### config.mk
export PLATFORM = asap7
export DESIGN_NAME = ula_mul_seq
export DESIGN_NICKNAME = d
export VERILOG_FILES = /design/src/rtl/ula_mul_seq.sv
export SDC_FILE = /design/constraint.sdc
export NUM_CORES = 1
export LEC_CHECK = 0
export BUFFER_PORTS_ARGS = -buffer_cell BUFx4_ASAP7_75t_R
export CAP_MARGIN = 30
export CELL_PAD_IN_SITES_DETAIL_PLACEMENT = 0
export CELL_PAD_IN_SITES_GLOBAL_PLACEMENT = 2
export CORE_UTILIZATION = 33
export CORNER = BC
export CTS_CLUSTER_SIZE = 30
export DETAILED_ROUTE_END_ITERATION = 7
export GPL_ROUTABILITY_DRIVEN = 0
export PLACE_DENSITY = 0.82
export SYNTH_ARGS = -nofsm -noshare
export SYNTH_HDL_FRONTEND = slang
export SYNTH_SLANG_ARGS = --single-unit
### constraint.sdc
# times in ps, capacitances in fF
create_clock -name clk -period 300 [get_ports clk]
set_clock_uncertainty 5 [all_clocks]
set_input_delay 30 -clock clk [delete_from_list [all_inputs] [get_ports clk]]
set_output_delay 30 -clock clk [all_outputs]
set_load 1 [all_outputs]
### src/rtl/ula_mul_seq.sv
`default_nettype none
// +----------------------------------------------------------------------+
// | Module  : ula_mul_seq                                                |
// | Purpose : Multi-cycle MULT/MULTU sequencer. Borrows the shared 32-bit |
// |           ula for a fixed shift-add schedule and leaves the 64-bit   |
// |           product in hi/lo. Signed operands are reduced to their     |
// |           magnitudes, multiplied unsigned, then the product is       |
// |           conditionally negated, so latency never depends on data.   |
// | Revision: 1.0  initial release                                       |
// +----------------------------------------------------------------------+
module ula_mul_seq #(
  parameter int WIDTH = 32
) (
  input  logic             clk,
  input  logic             reset,
  input  logic             start,
  input  logic             is_signed,
  input  logic [WIDTH-1:0] op_a,
  input  logic [WIDTH-1:0] op_b,
  output logic             busy,
  output logic             done,
  output logic [WIDTH-1:0] hi,
  output logic [WIDTH-1:0] lo,
  output logic [WIDTH-1:0] alu_a,
  output logic [WIDTH-1:0] alu_b,
  output logic [4:0]       alu_shamt,
  output logic [3:0]       alu_control,
  input  logic [WIDTH-1:0] alu_result
);

  localparam logic [2:0] c_idle       = 3'd0;
  localparam logic [2:0] c_abs_a      = 3'd1;
  localparam logic [2:0] c_abs_b      = 3'd2;
  localparam logic [2:0] c_mul        = 3'd3;
  localparam logic [2:0] c_neg_lo     = 3'd4;
  localparam logic [2:0] c_neg_hi_inv = 3'd5;
  localparam logic [2:0] c_neg_hi_inc = 3'd6;
  localparam logic [2:0] c_done       = 3'd7;

  localparam logic [3:0] c_op_add = 4'b0010;
  localparam logic [3:0] c_op_sub = 4'b0110;
  localparam logic [3:0] c_op_nor = 4'b0100;

  logic [2:0]       r_state;
  logic [WIDTH-1:0] r_mcand;
  logic [WIDTH-1:0] r_hi;
  logic [WIDTH-1:0] r_lo;
  logic [4:0]       r_cnt;
  logic             r_neg;
  logic             r_lo_zero;
  logic             r_sgn;
  logic             w_carry;

  assign hi        = r_hi;
  assign lo        = r_lo;
  assign busy      = (r_state != c_idle) && (r_state != c_done);
  assign done      = (r_state == c_done);
  assign alu_shamt = 5'd0;

  // The ula has no carry-out, so recover it from the unsigned wrap of hi+addend.
  assign w_carry = (alu_result < r_hi);

  // Select ula operands and operation from the current state.
  always_comb begin
    alu_a       = '0;
    alu_b       = '0;
    alu_control = c_op_add;
    case (r_state)
      c_abs_a: begin
        alu_control = c_op_sub;
        alu_b       = r_mcand;
      end
      c_abs_b: begin
        alu_control = c_op_sub;
        alu_b       = r_lo;
      end
      c_mul: begin
        alu_control = c_op_add;
        alu_a       = r_hi;
        alu_b       = r_lo[0] ? r_mcand : '0;
      end
      c_neg_lo: begin
        alu_control = c_op_sub;
        alu_b       = r_lo;
      end
      c_neg_hi_inv: begin
        alu_control = c_op_nor;
        alu_a       = r_hi;
      end
      c_neg_hi_inc: begin
        alu_control = c_op_add;
        alu_a       = r_hi;
        alu_b       = {{(WIDTH-1){1'b0}}, r_lo_zero};
      end
      default: begin
        alu_a       = '0;
        alu_b       = '0;
        alu_control = c_op_add;
      end
    endcase
  end

  // Sequencer: state advance plus the register update each state performs.
  always_ff @(posedge clk) begin
    if (reset) begin
      r_state   <= c_idle;
      r_mcand   <= '0;
      r_hi      <= '0;
      r_lo      <= '0;
      r_cnt     <= '0;
      r_neg     <= 1'b0;
      r_lo_zero <= 1'b0;
      r_sgn     <= 1'b0;
    end else begin
      case (r_state)
        c_idle: begin
          if (start) begin
            r_mcand <= op_a;
            r_lo    <= op_b;
            r_hi    <= '0;
            r_cnt   <= '0;
            r_sgn   <= is_signed;
            r_neg   <= (op_a[WIDTH-1] ^ op_b[WIDTH-1]) & is_signed;
            r_state <= is_signed ? c_abs_a : c_mul;
          end
        end
        c_abs_a: begin
          if (r_mcand[WIDTH-1]) r_mcand <= alu_result;
          r_state <= c_abs_b;
        end
        c_abs_b: begin
          if (r_lo[WIDTH-1]) r_lo <= alu_result;
          r_state <= c_mul;
        end
        c_mul: begin
          // Shift the 65-bit {carry, sum, lo} pair right by one each step.
          r_hi  <= {w_carry, alu_result[WIDTH-1:1]};
          r_lo  <= {alu_result[0], r_lo[WIDTH-1:1]};
          r_cnt <= r_cnt + 5'd1;
          if (r_cnt == 5'd31) r_state <= r_sgn ? c_neg_lo : c_done;
        end
        c_neg_lo: begin
          // A zero low word means the two's-complement increment carries into hi.
          r_lo_zero <= (r_lo == '0);
          if (r_neg) r_lo <= alu_result;
          r_state <= c_neg_hi_inv;
        end
        c_neg_hi_inv: begin
          if (r_neg) r_hi <= alu_result;
          r_state <= c_neg_hi_inc;
        end
        c_neg_hi_inc: begin
          if (r_neg) r_hi <= alu_result;
          r_state <= c_done;
        end
        default: begin
          r_state <= c_idle;
        end
      endcase
    end
  end

endmodule
`default_nettype wire

* Word-level counts from Yosys, hierarchy flattened *
Cells that the tools add are included.

storage, ports and cells
  register bits after elaboration = 107
  input port bits = 100

operators by class
  add/sub/neg operators = 1
  order comparisons = 1
  eq/ne operators = 15
  multiplexer cells = 20
  bitwise gates (word level) = 2
  reduce and logical (&&, ||, !) cells = 20

operator list
  kind                                                 count
  2-to-1 mux 32 bit                                    8
  one-hot mux 32 bit (4 select lines)                  2
  one-hot mux 32 bit (3 select lines)                  1
  one-hot mux 32 bit (2 select lines)                  1
  logical NOT 32 bit                                   1
  less-than comparator 32 bit                          1
  one-hot mux 3 bit (7 select lines)                   1
  equality test 3 bit, second input constant           4
  != test 2 bit, second input constant                 5
  one-hot mux 5 bit (2 select lines)                   1
  AND reduction 3 bit                                  3
  AND reduction 2 bit                                  4
  equality test 3 x 2 -> 1 bit, second input constant  2
  2-to-1 mux 3 bit                                     2
  one-hot mux 3 bit (2 select lines)                   1
  nonzero test 3 bit                                   2
  OR reduction 3 bit                                   2
  adder 5 x 1 -> 5 bit, second input constant          1
  equality test 5 bit, second input constant           1
  2-to-1 mux 5 bit                                     1
  2-to-1 mux 2 bit                                     2
  AND reduction 4 bit                                  1
  nonzero test 2 bit                                   2
  nonzero test 4 bit                                   1
  8 further kinds                                      9

* Longest topological paths before layout *
  word-level depth = 4
  gate-level depth with buffers = 9
  gate-level depth less buffers = 6

* Worst setup path before layout *
Ideal clock, no wire load.

  kind = register to register
  from = register r_state[1]
  to = register r_hi[4], in the netlist hi[4]
  arrival time = 198.2 ps
  data required time = 279.8 ps
  path slack = 81.6 ps
  stages on the path, launching flop included = 9
  path buffers = 3
  clock period less this slack = 218.4 ps
  path through = DFFHQNx1 BUFx6f AND4x1 INVx1 AND3x1 BUFx3 BUFx3 NAND2x1 AND3x2

on the way
  cells in the longest elaborated chain, start to end = 4

ends and longest elaborated chain
  what                                                                           RTL line  text
  from (decl)                                                                    44        logic [2:0] r_state;
  from (signal assigned)                                                         106       r_state <= c_idle;
  from (signal assigned)                                                         124       r_state <= is_signed ? c_abs_a : c_mul;
  from (signal assigned)                                                         129       r_state <= c_abs_b;
  equality test 3 bit                                                            115       case (r_state)
  OR reduction 2 bit (no line)                                                   --
  != test 2 x 1 -> 1 bit (no line) / nonzero test 3 bit (equally long branches)  --
  AND reduction 3 bit (no line)                                                  --
  to (signal assigned)                                                           137       r_hi <= {w_carry, alu_result[WIDTH-1:1]};
  to (signal assigned)                                                           149       if (r_neg) r_hi <= alu_result;
  to (signal assigned)                                                           153       if (r_neg) r_hi <= alu_result;
  to (decl)                                                                      46        logic [WIDTH-1:0] r_hi;

Several ways; a longest one is shown, not always the timed one.
A chain may end at the register's enable or synchronous reset.

* Worst setup path in the final report *
  from = register r_state[1]
  to = output port alu_a[13]

on the way
  cells in the longest elaborated chain, start to end = 3

ends and longest elaborated chain
  what                                                                        RTL line  text
  equality test 3 bit / equality test 3 x 2 -> 1 bit (equally long branches)  68        case (r_state)
  OR reduction 3 bit (no line) (*)                                            --
  2-to-1 mux 32 bit (*)                                                       68
  to (decl)                                                                   24        output logic [WIDTH-1:0] alu_a,

Mark *: on every way between the ends. The rest lies on a longest branch, timed or not.

==> reports/results.txt <==
Int Pwr = 1.50 mW
Clock power frac = 14.1%
Layout fillers = 1,631
P per Cell Area = 18,600 mW/mm2
Vias = 8,933
#FFs+latches synth = 107
Outcome = finished clean
First-pass GRT wire length = 4.75 mm
Final WS setup = 13.4 ps
Synth warn = 1
IO buf count = 231
Fin nets = 1,125
Row count = 65
Drt via density = 7.70
Delay of the slowest cell on the worst path = 51 ps
CTS tree = built
WP buf/inv = 3
Placeable Area = 309 um2
Worst EP required = 265 ps
LEAKAGE = 79.8 nW
Fin crit share = 95.5%
Dpl ws = 50.9 ps
GRT Residual Overflow = 0
CP endpoint kind = primary output
Peak Freq = 3490 MHz
Hold Violations, Final = 0
Psw = 913 uW
Die area = 386 um2
Drt pass-1 iters = 4
TritonCTS Buffers = 9
Max_slew headroom = 69.8%
Syn_area_per_cell = 0.125 um2
Largest net degree at the start of global routing = 49
Type of the most critical hold path = in -> reg
Yosys cell types = 40
Worst EP arrival = 252 ps
Clock period minus worst slack = 287 ps
Htree depth = 3
Post-route DRC = 0
Final setup vio count = 0
Sw Share = 37.9%
Worst-Margin Slew = 96.5 ps
DRT antenna net count = 0
Dpl hpwl = 2.42 mm
FFs w/ async S/R, synth = 0%
Util after Layout = 41.9%
Initial Util = 33.2%
Ratio of cells with drive above 1 in the final layout = 43.0%
Crit-path max FO = 20
Comb pwr share = 49.3%
Inst Count DP = 1,133
Drt first-iter violations = 374
Worst skew pair latency = 52 ps
Clock Pin Slew Worst Setup and Hold Paths = 25 ps
Sum Neg Setup Slack = 0 ps
Cell family with most CP delay = buffers and inverters
RR Startpoint = r_state[0]$_SDFFE_PP0P_
Max IR drop VDD = 3.27 mV
Max-cap violations = 0
Critical path, cell by cell = BUFx3 > NOR2x2 > NAND2x2 > OA21x2 > BUFx4f > NOR2x1 > BUFx4
GRT Total Usage = 9.98%
Final Power = 2.41 mW
Vias in the first global route = 8,010
Area of the mapped netlist = 103 um2
Die height = 19.6 um
Prevailing post-synth register cell = DFFHQNx1
Startpoint types = flop
Sink Count = 107
Die Wd = 19.6 um
Mapped Cells = 822
Critical Path Slowest Stage Cell = DFFHQNx2
Area grow syn2layout = 26.1%
I/O pins = 239
Sequential fraction of the synthesis area = 30.4%
Reg power frac = 36.6%
Layout Cells excl Fill = 1,160
Total inserted antenna cells = 0
Max clock buf depth = 2
Wire per inst = 2.80 um
Hold Crit Start = op_a[26]
Max-slew violations = 0
CTS root buf = BUFx4
Type of the worst setup path = reg -> out
Routed wire length = 3.25 mm
RSZ-0062 raised after global routing = false
CP Launch Point = r_state[1]$_SDFFE_PP0P_
==> tightest hold or removal path: cells and delay by family <==
kind / cells / cell delay (ps)
compound gates: 1 / 16
buf+inv: 1 / 15
simple gates: 1 / 13
==> placed cells by master, fill, tap and decap left out, drive strengths merged, types with 16 or more instances in the layout <==
master / Yosys / layout
NOR2: 74 / 74
DFFHQN: 107 / 107
XNOR2: 16 / 16
AND3: 62 / 62
AO21: 26 / 26
OAI22: 33 / 33
INV: 79 / 83
AO221: 87 / 87
OA211: 40 / 40
AND2: 43 / 43
BUF: 83 / 280
NAND2: 75 / 75
==> Yosys cell counts (19+ instances only) <==
| master | instances | area share (%) |
|---|---|---|
| AO21x1 | 25 | 2.1 |
| DFFHQNx1 | 107 | 30 |
| AO221x1 | 87 | 12 |
| NAND2x1 | 73 | 6.2 |
| OA211x2 | 40 | 4.5 |
| NOR2x1 | 73 | 6.2 |
| BUFx2 | 62 | 4.4 |
| INVx1 | 78 | 3.3 |
| AND3x1 | 43 | 3.7 |
| AND2x2 | 43 | 3.7 |
| AND3x2 | 19 | 1.9 |
| OAI22x1 | 33 | 4.7 |
==> power groups by stage <==
stage          clock, mW  combinational [mW]  sequential, mW
5_1_grt            0.357                1.24           0.893
3_5_place_dp           0                1.18           0.905
2_1_floorplan          0               0.874           0.857
6_report           0.339                1.19           0.882
3_3_place_gp           0                1.18           0.906
4_1_cts            0.342                1.19           0.883
==> per-layer routing <==
layer / routed length (um) / up-vias / track usage (%) / part of all wire [%]
M5: 113 / 0 / 2.28 / 3.5
M6: 0 / 0 / 0 / 0
M1: - / 3347 / - / -
M2: 1310 / 4747 / 24.4 / 40
M3: 1450 / 706 / 18.6 / 45
M7: 0 / - / 0 / 0
M4: 379 / 133 / 3.46 / 12
==> path summary, 6_finish.rpt <==
path | slack (ps) | endpoint | cells past startpoint
setup reg to reg | 54 | hi[31]$_SDFFE_PP0P_ | 7
hold / removal | 2 | r_mcand[26]$_SDFFE_PP0P_ | 3
setup / recovery | 13 | alu_a[13] | 7
hold reg to reg | 44 | r_cnt[4]$_SDFFE_PP0P_ | 2
==> through the flow <==
| step | cell area, um2 | hold WS [ps] |
|---|---|---|
| detailed placement | 126 | 43.5 |
| CTS | 129 | 1.32 |
| global placement | 126 | 43.6 |
| floorplan | 103 | 36.1 |
| finish | 129 | 2.45 |
| global route | 129 | 0.0603 |
==> sequential cells by signal, indices dropped and copies added (netlist names) <==
signal / count
hi: 32
lo: 32
r_cnt: 5
r_lo_zero: 1
r_mcand: 32
r_neg: 1
r_sgn: 1
r_state: 3
==> cell type report <==
type	instances	area, um2	area share [%]
inverter	79	3.50	2.70
clock buffer	11	1.39	1.07
multi-input combinational	552	61.2	47.3
sequential	107	31.2	24.1
timing repair buffer	269	27.3	21.1
tap	130	3.79	2.93
clock inverter	5	0.714	0.552
tie	7	0.306	0.236
==> kinds of logic after synthesis <==
kind of cell               Yosys count  share of synthesized area, %
other                                1                        0.0426
and+or+nand+nor                    290                          25.6
xor gates and xnor gates            25                          3.92
adders and majority gates            4                         0.511
DFF                                107                          30.4
AOI/OAI and AO/OA                  233                          29.5
buffers and inverters              162                          9.96
==> timing repair <==
item                                    4_1_cts  5_1_grt
resized for setup                             3        1
endpoints found under the hold margin         7        5
setup buffers                                 0        2
hold buffers                                  4        5
endpoints found under the setup margin       19       28
pin swaps                                     0        1
Note: power is estimated with default switching activity, not from simulation.
